`config.mk`:
```
export PLATFORM = asap7
export DESIGN_NAME = gray_fifo_rd_ctrl
export DESIGN_NICKNAME = d
export VERILOG_FILES = /design/src/rtl/fifo_pkg.sv /design/src/rtl/gray_fifo_rd_ctrl_gray_decode.sv /design/src/rtl/gray_fifo_rd_ctrl.sv
export SDC_FILE = /design/constraint.sdc
export NUM_CORES = 1
export LEC_CHECK = 0
export BUFFER_PORTS_ARGS = -buffer_cell BUFx4_ASAP7_75t_R
export CAP_MARGIN = 20
export CORE_MARGIN = 1
export CORE_UTILIZATION = 43
export CORNER = BC
export CTS_CLUSTER_DIAMETER = 40
export DETAILED_ROUTE_END_ITERATION = 12
export PLACE_DENSITY = 0.82
export REMOVE_ABC_BUFFERS = 1
export SLEW_MARGIN = 15
export SYNTH_ARGS = -nofsm -noshare
export SYNTH_HDL_FRONTEND = slang
export SYNTH_HIERARCHICAL = 1
export SYNTH_MINIMUM_KEEP_SIZE = 0
export SYNTH_SLANG_ARGS = --single-unit
export TNS_END_PERCENT = 20
```
`constraint.sdc`:
```
# times in ps, capacitances in fF
create_clock -name clk -period 350 [get_ports clk]
set_input_delay 87.5 -clock clk [delete_from_list [all_inputs] [get_ports clk]]
set_output_delay 87.5 -clock clk [all_outputs]
set_load 10 [all_outputs]
```
`src/rtl/fifo_pkg.sv`:
```
// Shared types and helpers for the dual-clock FIFO read-side controller.
package fifo_pkg;

  localparam int PKG_AW = 3;
  localparam int DEPTH  = 1 << PKG_AW;

  typedef logic [PKG_AW:0]   ptr_t;
  typedef logic [PKG_AW-1:0] addr_t;

  // Output stage: EMPTY holds nothing, HEAD presents an entry on o_data.
  typedef enum logic {
    ST_EMPTY = 1'b0,
    ST_HEAD  = 1'b1
  } out_state_e;

  function automatic logic [31:0] bin2gray(input logic [31:0] b);
    return b ^ (b >> 1);
  endfunction

endpackage

```
`src/rtl/gray_fifo_rd_ctrl_gray_decode.sv`:
```
// Gray-to-binary decoder: each binary bit is the XOR of all Gray bits at or above it.
module gray_decode #(
  parameter int W = 4
) (
  input  logic [W-1:0] gray_i,
  output logic [W-1:0] bin_o
);

  for (genvar i = 0; i < W; i++) begin : g_bit
    assign bin_o[i] = ^gray_i[W-1:i];
  end

endmodule

```
`src/rtl/gray_fifo_rd_ctrl.sv`:
```
// Read-domain FIFO controller: synchronises the Gray write pointer, issues RAM reads
// and presents a one-deep valid/accept output stage with one pop per cycle.
module gray_fifo_rd_ctrl
  import fifo_pkg::*;
#(
  parameter int AW          = PKG_AW,
  parameter int W           = 32,
  parameter int SYNC_STAGES = 2
) (
  input  logic          clk,
  input  logic          rst,
  input  logic [AW:0]   i_wptr_gray,
  output logic [AW:0]   o_rptr_gray,
  output logic          o_ram_ren,
  output logic [AW-1:0] o_ram_raddr,
  input  logic [W-1:0]  i_ram_rdata,
  output logic          o_valid,
  output logic [W-1:0]  o_data,
  input  logic          i_accept,
  output logic [AW:0]   o_level,
  output logic          o_empty,
  output logic          o_err,
  output out_state_e    o_state
);

  // Handshake: the head entry transfers on a cycle where o_valid && i_accept are
  // both high; o_valid never drops without a transfer except on rst, and o_data is
  // stable while o_valid is high and i_accept is low.

  typedef logic [AW:0] lptr_t;
  localparam lptr_t DEPTH_P = lptr_t'(1) << AW;

  lptr_t      sync_q [SYNC_STAGES];
  lptr_t      wptr_bin;
  lptr_t      avail;
  lptr_t      rptr_bin_q, rptr_bin_d;
  lptr_t      rptr_gray_q, rptr_gray_d;
  logic       err_q, err_d;
  logic       pop_slot;
  out_state_e state_q;

  // Plain flop chain: no logic between stages so only one Gray bit can be in flight.
  always_ff @(posedge clk or posedge rst) begin
    if (rst) begin
      for (int s = 0; s < SYNC_STAGES; s++) sync_q[s] <= '0;
    end else begin
      sync_q[0] <= i_wptr_gray;
      for (int s = 1; s < SYNC_STAGES; s++) sync_q[s] <= sync_q[s-1];
    end
  end

  gray_decode #(
    .W(AW + 1)
  ) u_wptr_dec (
    .gray_i(sync_q[SYNC_STAGES-1]),
    .bin_o (wptr_bin)
  );

  always_comb begin
    avail       = wptr_bin - rptr_bin_q;
    pop_slot    = (state_q == ST_EMPTY) || i_accept;
    o_ram_ren   = (avail != '0) && pop_slot;
    rptr_bin_d  = o_ram_ren ? rptr_bin_q + lptr_t'(1) : rptr_bin_q;
    rptr_gray_d = lptr_t'(bin2gray(32'(rptr_bin_d)));
    // avail == DEPTH is a full FIFO; only beyond that has the writer overrun us.
    err_d       = err_q || (avail > DEPTH_P);
  end

  always_ff @(posedge clk or posedge rst) begin
    if (rst) begin
      rptr_bin_q  <= '0;
      rptr_gray_q <= '0;
      err_q       <= 1'b0;
    end else begin
      rptr_bin_q  <= rptr_bin_d;
      rptr_gray_q <= rptr_gray_d;
      err_q       <= err_d;
    end
  end

  always_ff @(posedge clk or posedge rst) begin
    if (rst) begin
      state_q <= ST_EMPTY;
    end else begin
      case (state_q)
        ST_EMPTY: if (o_ram_ren) state_q <= ST_HEAD;
        ST_HEAD:  if (i_accept && !o_ram_ren) state_q <= ST_EMPTY;
        default:  state_q <= ST_EMPTY;
      endcase
    end
  end

  assign o_valid     = (state_q == ST_HEAD);
  assign o_state     = state_q;
  assign o_data      = i_ram_rdata;
  assign o_ram_raddr = rptr_bin_q[AW-1:0];
  assign o_rptr_gray = rptr_gray_q;
  assign o_level     = avail + lptr_t'(o_valid);
  assign o_empty     = (o_level == '0);
  assign o_err       = err_q;

endmodule

```
Yosys cells after proc, flatten, opt, wreduce, memory -nomap -nowiden:

Cells that the tools add are included.

* $lt $le $gt $ge: 1
* add/sub/neg operators: 3
* mux-type cells: 4
* bitwise logic cells: 2
* reductions and logical operators: 10

Operators by type and width (number)
* $add 4x1->4: 1
* $add 4x1->4 const B: 1
* $gt 4x4->1 const B: 1
* $logic_not 4->1: 1
* $mux 4: 1
* $reduce_bool 4->1: 1
* $reduce_xor 4->1: 1
* $sub 4x4->4: 1
* $xor 4x3->4: 1
* $reduce_xor 3->1: 1
* $logic_and 1x1->1: 2
* $logic_or 1x1->1: 2
* $mux 1: 2
* $pmux 1 s2: 1
* $reduce_xor 2->1: 1
* $logic_not 1->1: 1
* $not 1->1: 1

* register bits after elaboration: 18
* bits of input ports: 39
* output and inout bits: 48
* word-level logic and storage cells: 26

Longest topological paths before layout:

Gate-level depths: netlist (run 1).

* depth in word-level cells: 8
* depth in mapped cells: 11
* gate-level depth less buffers: 11

Hierarchy:

The synthesis (run 1) kept the hierarchy.

Modules (own cells, without submodules)
* gray_fifo_rd_ctrl: area each 14.872 sq um, cells an instance 109, times used 1, seq. area each 6.444 sq um
* gray_decode: area each 0.744 sq um, cells an instance 5, times used 1, seq. area each 0.000 sq um

Worst setup path after synthesis (run 1):

Ideal clock, no wire load.

* path kind: flip-flop to output port
* from: register sync_q[3] (netlist bit)
* to: output o_empty
* arrival time: 289.0 ps
* slack: -26.5 ps
* required time: 262.5 ps
* cell stages (with the launch flop): 10
* path buffers: 0
* path through: DFFASRHQNx1 INVx1 XOR2x2 XNOR2x1 OR2x2 FAx1 OR3x1 XOR2x2 OR3x1 NOR2x1

* longest elaborated chain between the ends: 4
* elaborated cells on any way between the ends: 6
* classes of those cells: add/sub (2); reduce/logical (4)

Ends and longest elaborated chain
* start, declared: RTL line gray_fifo_rd_ctrl.sv:33 `lptr_t sync_q [SYNC_STAGES];`
* $reduce_xor 2->1: RTL line gray_fifo_rd_ctrl_gray_decode.sv:10 `assign bin_o[i] = ^gray_i[W-1:i];`
* via wptr_bin[2]: RTL line gray_fifo_rd_ctrl.sv:34 `lptr_t wptr_bin;`
* $sub 4x4->4: RTL line gray_fifo_rd_ctrl.sv:60 `avail = wptr_bin - rptr_bin_q;`
* $add 4x1->4: RTL line gray_fifo_rd_ctrl.sv:98 `assign o_level = avail + lptr_t'(o_valid);`
* via o_level[2]: RTL line gray_fifo_rd_ctrl.sv:20 `output logic [AW:0] o_level,`
* $logic_not 4->1: RTL line gray_fifo_rd_ctrl.sv:99 `assign o_empty = (o_level == '0);`
* end, declared: RTL line gray_fifo_rd_ctrl.sv:21 `output logic o_empty,`

The timed path passes the listed nets, and every way through them passes these cells.

Worst setup path after layout (run 1):

* from: register sync_q[3] (netlist bit)
* to: output o_empty

* longest elaborated chain between the ends: 4
* elaborated cells on any way between the ends: 6
* classes of those cells: add/sub (2); reduce/logical (4)

Ends and longest elaborated chain (RTL line)
* $reduce_xor 2->1: gray_fifo_rd_ctrl_gray_decode.sv:10
* via wptr_bin[2]: gray_fifo_rd_ctrl.sv:34
* $sub 4x4->4: gray_fifo_rd_ctrl.sv:60
* $add 4x1->4: gray_fifo_rd_ctrl.sv:98
* $logic_not 4->1: gray_fifo_rd_ctrl.sv:99

The timed path passes the listed nets, and every way through them passes these cells.

==> run metrics, run 1 <==
Synth warnings 33; skew final 2.118 ps; Fin Setup TNS -75.05 ps; CP Data Arrival Time 291 ps; DR WL M3 100 µm; worst path required time 263 ps; DRT Wirelength 325 µm; critical path startpoint category flip-flop; Buffers on Ports 22; vias in the first global route 948; Sink Count 17; first-pass GRT wire length 481 µm; Rows 22; Post-synth top cells BUFx2 (34), DFFASRHQNx1 (17), INVx1 (17); drt via density 5.213; async set-reset flop share out of synthesis 100.0%; Final #Nets 171; H-Tree Depth 1; Yosys top cell area share 41.27%; WHS Path Cells 1; Non-Filler Instances 174; post-layout min period 378.8 ps; period utilization 108.2%; synth-to-layout area growth 18.96%; Synth area leaders DFFASRHQNx1 (41%), BUFx2 (16%), XNOR2x2 (10%); DP HPWL 277.3 µm; gpl congestion 0.4853; dpl cell area 17.83 µm²; final setup vio count 4; Least-Margin Pin Slew 103.3 ps; die width 8.026 µm; die area 64.42 µm²; fin area 18.57 µm²; Slew HR 67.70%; die height 8.026 µm; most common cell in the synthesized netlist BUFx2; DRC viols 0; # IOs 87; post-synthesis cell type count 22; DRT iter0 DRCs 8; later-pin clock latency in the skew report 33 ps; DRT antenna net count 0; M4 WL post-DR 52 µm; Mapped Area 15.62 µm²; Max Cap Violations 0; post-synthesis sequential area ratio 41.27%; worst min path class flip-flop to flip-flop; share of cells above drive strength 1 43.08%; largest net degree at the start of global routing 18; WL/cell 1.868 µm; cts hold-fix bufs 0; Hold Path Sink sync_q[2]; Placed Cells 168; worst-path fanout max 3; status finished with violations; post-synthesis cell count 114; Max clock buf depth 2; DR vias 907; Mean Syn Cell Area 0.1370 µm²; crit end category primary output; Synth Flop Type DFFASRHQNx1; Synth area leader DFFASRHQNx1; Slew Viols, Final 0; cts bufs inserted 3; worst reg2reg setup slack 61 ps; Multi-input gate area 5.701 µm²; setup repair after global routing missed its margin yes; GRT Util Overall 6.292%; Register Area 6.444 µm²; kind of critical path flip-flop to primary output; Setup WS post-layout -28.78 ps; First-pass DRT Iterations 2; antenna cells 0; Fin. Hold Viols 0; HP Start sync_q[6]; Core ar. 35.60 µm²; maximum clock frequency 2640 MHz; M2 wire length 93 µm; Worst-path clk slew 21 ps; Layout fillers 189; Starting Density 43.86%; pre-CTS WS -3.240 ps; CTS tree done; grt ovf 0; root buffer cell BUFx2; failing checks setup timing; reg2reg path depth 12; reg-to-reg endpoint o_rptr_gray[1]; #FFs+latches synth 17; R2R Path Start sync_q[3]
through the flow:
step                      hold WS (ps)  util [%]
after detailed placement         31.47     50.08
after floorplan                  30.83         -
after global routing             32.57     52.17
final                            31.10     52.17
after CTS                        31.59     52.17
after global placement           30.92     50.08
registers in the layout (all words and copies together) (netlist names):
signal / cells
sync_q: 8
rptr_bin_q: 4
o_rptr_gray: 3
o_err: 1
o_state: 1
area by class of cell:
type | count | area share [%]
multi-input combinational | 43 | 30.69
timing repair buffer | 31 | 16.95
clock buffer | 4 | 2.433
inverter | 18 | 4.317
tap | 44 | 6.907
tie | 17 | 4.003
sequential | 17 | 34.69
cell families (layout without fill, tap and decap cells):
logic type	Yosys count	after routing	share of synthesized area [%]
buf+inv	53	53	21.94
xor+xnor	19	19	19.98
flops	17	17	41.27
simple gates	15	15	8.497
compound gates	8	8	6.723
fa+ha+maj	1	1	1.307
other cells	1	17	0.2801
layer usage:
layer / part of all wire, % / track usage (%) / vias up
M7: 0 / 0 / -
M6: 14 / 8.788 / 4
M5: 9.5 / 2.710 / 40
M4: 16 / 5.475 / 52
M3: 31 / 8.309 / 54
M2: 29 / 10.32 / 449
M1: - / - / 308
critical path: stages, from the launching register on:
cell,delay [ps]
DFFASRHQNx1,41
INVx1,11
XOR2x2,31
XNOR2x1,18
OR2x2,17
FAx1,38
OR3x1,31
XOR2x2,22
OR3x1,20
NOR2x1,9
BUFx6f,17
cells in the final DEF (no fill, tap or decap):
cell type	synthesis	final
INVx1	17	17
XOR2x1	1	1
OR3x1	3	3
OR2x2	2	2
FAx1	1	1
BUFx4	0	18
XOR2x2	4	4
XNOR2x2	10	10
TIEHIx1	1	17
BUFx6f	1	2
AND3x2	1	1
XNOR2x1	4	4
NOR2x1	6	6
DFFASRHQNx1	17	17
BUFx2	34	3
AND2x2	1	1
BUFx12	0	1
OA211x2	1	1
AOI21x1	3	3
BUFx3	0	9
OA222x2	1	1
OAI21x1	2	2
NAND2x1	2	2
AOI211x1	1	1
INVx2	1	1
BUFx4f	0	2
how the worst max path moves through the flow:
| stage | start | to | slack [ps] | cells past startpoint |
|---|---|---|---|---|
| CTS | sync_q[3] | o_empty | -30 | 11 |
| finish | sync_q[3] | o_empty | -29 | 10 |
| floorplan | sync_q[3] | o_empty | -28 | 9 |
| detailed placement | sync_q[3] | o_empty | -3 | 10 |
| global route | sync_q[3] | o_empty | -41 | 10 |
| global placement | sync_q[3] | o_empty | 3 | 10 |
what timing repair did:
action,CTS,global route
gates resized for setup,6,0
setup buffers,2,0
pin swaps,4,1
endpoints found under the setup margin,5,5
Power of run 1 is not shown: default switching activity piles up to over one toggle a cycle in this logic, so the estimate is an artifact.
==> inputs of run 2 (changes only) <==
Settings changed: ABC_AREA set to 1, CELL_PAD_IN_SITES_DETAIL_PLACEMENT set to 0, CELL_PAD_IN_SITES_GLOBAL_PLACEMENT set to 2, CORE_UTILIZATION 43 to 24, PLACE_DENSITY 0.82 to 0.81, SLEW_MARGIN 15 to 20.
==> run metrics, run 2 <==
commonest non-fill, non-tap cells in the layout INVx1 (20), BUFx4 (17), DFFASRHQNx1 (17), TIEHIx1 (17), XOR2x2 (11) (was BUFx4 (18), INVx1 (17), DFFASRHQNx1 (17), TIEHIx1 (17), XNOR2x2 (10)); Core ar. 66.05 µm² (was 35.60 µm²); post-synthesis cell type count 20 (was 22); final setup vio count 4 (unchanged); H-Tree Depth 1 (unchanged); share of cells above drive strength 1 41.73% (was 43.08%); WL/cell 1.573 µm (was 1.868 µm); skew final 2.695 ps (was 2.118 ps); fin area 19.52 µm² (was 18.57 µm²); Slew HR 66.77% (was 67.70%); vias in the first global route 908 (was 948); Yosys top cell area share 39.89% (was 41.27%); die width 10.20 µm (was 8.026 µm); Setup WS post-layout -33.01 ps (was -28.78 ps); async set-reset flop share out of synthesis 100.0% (unchanged); Max clock buf depth 2 (unchanged); DP HPWL 257 µm (was 277.3 µm); Rows 30 (was 22); setup repair after global routing missed its margin yes (unchanged); largest net degree at the start of global routing 18 (unchanged); Buffers on Ports 22 (unchanged); dpl cell area 18.75 µm² (was 17.83 µm²); Least-Margin Pin Slew 106.4 ps (was 103.3 ps); DRT Wirelength 313 µm (was 325 µm); post-synthesis sequential area ratio 39.89% (was 41.27%); gpl congestion 0.4960 (was 0.4853); Mean Syn Cell Area 0.1313 µm² (was 0.1370 µm²); Synth Flop Type DFFASRHQNx1 (unchanged); CP Data Arrival Time 296 ps (was 291 ps); Starting Density 24.46% (was 43.86%); grt ovf 0 (unchanged); CTS tree done (unchanged); Max Cap Violations 0 (unchanged); Synth warnings 33 (unchanged); most common cell in the synthesized netlist BUFx2 (unchanged); final hold slack 31.29 ps (was 31.10 ps); Layout fillers 327 (was 189); first-pass GRT wire length 467 µm (was 481 µm); Multi-input gate area 6.065 µm² (was 5.701 µm²); die height 10.20 µm (was 8.026 µm); #FFs+latches synth 17 (unchanged); number of flip-flops in the largest register 8 (unchanged); # IOs 87 (unchanged); crit end category primary output (unchanged); drt via density 4.372 (was 5.213); most common cell after layout, fill and taps aside INVx1 (was BUFx4); Final Util 29.56% (was 52.17%); DRT antenna net count 0 (unchanged); status finished with violations (unchanged); post-layout min period 383.0 ps (was 378.8 ps); DRC viols 0 (unchanged); root buffer cell BUFx2 (unchanged); Worst-path clk slew 23 ps (was 21 ps); Register Area 6.444 µm² (unchanged); Synth area leaders DFFASRHQNx1 (40%), BUFx2 (15%), XOR2x2 (11%) (was DFFASRHQNx1 (41%), BUFx2 (16%), XNOR2x2 (10%)); antenna cells 0 (unchanged); Reg with most FFs sync_q (unchanged); worst min path class flip-flop to flip-flop (unchanged); period utilization 109.4% (was 108.2%); cts hold-fix bufs 0 (unchanged); worst-path fanout max 3 (unchanged); Post-synth top cells BUFx2 (34), INVx1 (21), DFFASRHQNx1 (17) (was BUFx2 (34), DFFASRHQNx1 (17), INVx1 (17)); cts bufs inserted 3 (unchanged); worst path required time 263 ps (about the same); critical path startpoint category flip-flop (unchanged); Slew Viols, Final 0 (unchanged); kind of critical path flip-flop to primary output (unchanged); maximum clock frequency 2611 MHz (was 2640 MHz); Sink Count 17 (unchanged); DR vias 870 (was 907); die area 104.1 µm² (was 64.42 µm²); synth-to-layout area growth 20.85% (was 18.96%); GRT Util Overall 3.884% (was 6.292%); Final #Nets 180 (was 171); DRT iter0 DRCs 12 (was 8); failing checks setup timing (unchanged); post-synthesis cell count 123 (was 114); later-pin clock latency in the skew report 34 ps (was 33 ps); Fin. Hold Viols 0 (unchanged); Mapped Area 16.16 µm² (was 15.62 µm²); First-pass DRT Iterations 2 (unchanged); Synth area leader DFFASRHQNx1 (unchanged)
## run 2: cell types whose count changed in the layout (fill, tap and decap cells not counted), sizes merged, moves of 2 or more
| cell | delta |
|---|---|
| AOI21 | +2 |
| INV | +5 |
| NAND2 | +4 |
| NOR2 | +3 |
| XOR2 | +11 |
| XNOR2 | -12 |
| OR3 | -3 |
## run 2: critical path, cell delays in order, from the launching register on
cell	delay, ps
DFFASRHQNx1	41
INVx1	10
XOR2x2	30
XOR2x1	22
NOR2x2	11
INVx2	8
FAx1	42
NOR2x1	16
AND2x2	19
XOR2x2	24
AND3x1	19
BUFx6f	17
## run 2: cell families after synthesis
group,synth area share [%]
buffers and inverters,22.29
xor gates and xnor gates,18.32
DFF,39.89
and+or+nand+nor,12.27
AOI/OAI and AO/OA,5.686
adders and majority gates,1.264
other,0.2708
## run 2: final timing paths
check                      slack [ps]      start  cells past startpoint             end
max                               -33  sync_q[3]                     11         o_empty
min                                31  sync_q[6]                      1       sync_q[2]
max reg2reg                        82  sync_q[3]                     12  o_rptr_gray[0]
min reg2reg                        31  sync_q[6]                      1       sync_q[2]
max in group asynchronous         251        rst                      2   rptr_bin_q[1]
min in group asynchronous          78        rst                      2       sync_q[5]
## run 2: cell type report
class                           count  share of cell area (%)
Tap cell                           60                   8.962
Timing Repair Buffer               31                   16.50
Sequential cell                    17                   33.01
Clock buffer                        3                   1.120
Tie cell                           17                   3.809
Inverter                           22                   5.078
Multi-Input combinational cell     48                   31.07
Clock inverter                      1                  0.4481
## run 2: repair_timing
action                                  CTS  global route
gates resized for setup                   9             1
pin swaps                                 4             0
endpoints found under the setup margin    5             5
setup buffers                             3             0
## run 2: metrics by stage
stage	setup slack, ps	TNS, ps	instances
final	-33.01	-77.91	199
after global routing	-45.29	-123.8	199
after CTS	-33.53	-81.09	199
after detailed placement	-12.10	-12.85	192
after global placement	-9.981	-9.981	192
after floorplan	-16.94	-17.98	104
## run 2: per-layer routing
metal  track usage (%)  vias to the layer above  routed length (µm)  part of all wire [%]
M1                   -                      324                   -                     -
M2               6.401                      420                  92                    29
M3               5.077                       44                  88                    28
M4               4.167                       48                  55                    18
M5               1.293                       34                  35                    11
M6               4.845                        0                  41                    13
M7                   0                        -                   0                     0
Power of run 2 is left out for the same reason.
==> inputs of run 3 (changes only) <==
--- a/constraint.sdc
+++ b/constraint.sdc
@@ -4,2 +4,2 @@
 set_output_delay 87.5 -clock clk [all_outputs]
-set_load 10 [all_outputs]
+set_load 2 [all_outputs]
==> run metrics, run 3 (synthesis gave the netlist of run 2 again) <==
status finished with violations (unchanged); failing checks setup timing (unchanged); Slew HR 66.69% (was 66.77%); Placed Cells 190 (was 192); first-pass GRT wire length 461 µm (was 467 µm); reg-to-reg endpoint o_rptr_gray[0] (unchanged); gpl congestion 0.4908 (was 0.4960); R2R Path Start sync_q[3] (unchanged); worst setup path startpoint sync_q[3] (unchanged); Setup WS post-layout -29.26 ps (was -33.01 ps); fin area 19.25 µm² (was 19.52 µm²); Core ar. 66.05 µm² (unchanged); later-pin clock latency in the skew report 34 ps (about the same); CTS tree done (unchanged); DR vias 862 (was 870); H-Tree Depth 1 (unchanged); Worst path slowest cell FAx1 (unchanged); final setup vio count 3 (was 4); crit end category primary output (unchanged); worst-path fanout max 3 (unchanged); worst min path class flip-flop to flip-flop (unchanged); Buffers on Ports 22 (unchanged); end point of the critical path o_empty (unchanged); Power Density 29,620 mW/mm²; CP bufs+invs 3 (unchanged); vias in the first global route 911 (was 908); Final Util 29.14% (was 29.56%); DRC viols 0 (unchanged); Least-Margin Pin Slew 106.6 ps (was 106.4 ps); Levels on crit path 11 (unchanged); Reg with most FFs sync_q (unchanged); dpl cell area 18.57 µm² (was 18.75 µm²); kind of critical path flip-flop to primary output (unchanged); period utilization 108.4% (was 109.4%); Sink Count 17 (unchanged); largest net degree at the start of global routing 18 (unchanged); Rows 30 (unchanged); setup repair after global routing missed its margin yes (unchanged); critical path's top delay family XOR/XNOR gates (unchanged); final hold slack 31.28 ps (was 31.29 ps); maximum clock frequency 2637 MHz (was 2611 MHz); synth-to-layout area growth 19.13% (was 20.85%); critical path's largest stage delay 43 ps (was 42 ps); die area 104.1 µm² (unchanged); CP cell instances INVx1 -> XOR2x2 -> XOR2x1 -> NOR2x2 -> INVx2 -> FAx1 -> NOR2x1 -> AND2x2 -> XOR2x2 -> AND3x1 -> BUFx4f (was INVx1 -> XOR2x2 -> XOR2x1 -> NOR2x2 -> INVx2 -> FAx1 -> NOR2x1 -> AND2x2 -> XOR2x2 -> AND3x1 -> BUFx6f); Worst-path clk slew 24 ps (was 23 ps); critical path startpoint category flip-flop (unchanged); grt ovf 0 (unchanged); WL/cell 1.589 µm (was 1.573 µm); CP Data Arrival Time 292 ps (was 296 ps); First-pass DRT Iterations 2 (unchanged); Max clock buf depth 2 (unchanged); Starting Density 24.46% (unchanged); Fin. Hold Viols 0 (unchanged); VDD IR max 7.051 mV; DRT antenna net count 0 (unchanged); # IOs 87 (unchanged); M3 Use GR 4.489% (was 5.077%); skew final 2.897 ps (was 2.695 ps); cts bufs inserted 3 (unchanged); Max Cap Violations 0 (unchanged); CP most frequent cell XOR2x2 (unchanged); antenna cells 0 (unchanged); reg2reg path depth 12 (unchanged); Fin Setup TNS -61.41 ps (was -77.91 ps); worst path required time 263 ps (about the same); DRT iter0 DRCs 7 (was 12); DP HPWL 258.3 µm (was 257 µm); Most Crowded Layer GR M2 (unchanged); Slew Viols, Final 0 (unchanged); GRT Util Overall 3.786% (was 3.884%); most common cell after layout, fill and taps aside INVx1 (unchanged); root buffer cell BUFx2 (unchanged); die width 10.20 µm (unchanged); die height 10.20 µm (unchanged); commonest non-fill, non-tap cells in the layout INVx1 (20), BUFx4 (18), DFFASRHQNx1 (17), TIEHIx1 (17), XOR2x2 (11) (was INVx1 (20), BUFx4 (17), DFFASRHQNx1 (17), TIEHIx1 (17), XOR2x2 (11)); GR Util M4 4.167% (unchanged); drt via density 4.376 (was 4.372); share of cells above drive strength 1 40.88% (was 41.73%); post-layout min period 379.3 ps (was 383.0 ps); leakage power 10.35 nW; GR Util M2 6.625% (was 6.401%); DRT Wirelength 313 µm (unchanged); number of flip-flops in the largest register 8 (unchanged); worst reg2reg setup slack 85 ps (was 82 ps); Non-Filler Instances 197 (was 199); Final #Nets 178 (was 180)
==> run 3: cell count changes in the layout (fill, tap and decap cells not counted), sizes merged <==
cell	change
BUF	-2
==> run 3: timing repair <==
action / in CTS / in global routing
endpoints found under the setup margin: 4 / 5
gates resized for setup: 6 / 0
setup buffers: 3 / 0
cloned: 0 / 0
hold buffers: 0 / 0
pin swaps: 7 / 1
==> run 3: report_power, final <==
part / total, mW / internal [mW] / switching [mW]
clock: 0.0393 / 0.0135 / 0.0258
combinational: 0.411 / 0.237 / 0.174
sequential: 0.120 / 0.0950 / 0.0248
total: 0.570 / 0.345 / 0.225
==> run 3: worst min-delay path by stage <==
stage	from	cells past startpoint	slack (ps)	endpoint
after floorplan	sync_q[4]	1	31	sync_q[0]
after global placement	sync_q[6]	1	31	sync_q[2]
after detailed placement	sync_q[6]	1	31	sync_q[2]
after CTS	sync_q[6]	1	31	sync_q[2]
after global routing	sync_q[6]	1	32	sync_q[2]
final	sync_q[6]	1	31	sync_q[2]
==> run 3: stage by stage <==
step           total power, mW  setup WS, ps
5_1_grt                 0.5926        -40.33
6_report                0.5700        -29.26
4_1_cts                 0.5766        -31.30
2_1_floorplan           0.3927         5.016
3_5_place_dp            0.5166        -3.352
3_3_place_gp            0.5159        0.3304
==> run 3: final cells by class <==
class | instances | area (µm²)
Tie cell | 17 | 0.7436
Clock buffer | 3 | 0.2187
Tap cell | 60 | 1.750
Inverter | 22 | 0.9914
Timing Repair Buffer | 29 | 2.945
Multi-Input combinational cell | 48 | 6.065
Clock inverter | 1 | 0.08748
Fill cell | 333 | 46.80
Sequential cell | 17 | 6.444
==> run 3: per-layer routing <==
metal  routed length (µm)  up-vias
M7                      0        -
M6                     41        0
M5                     33       34
M4                     58       46
M3                     87       41
M2                     92      423
M1                      -      318
Note: power is estimated with default switching activity, not from simulation.
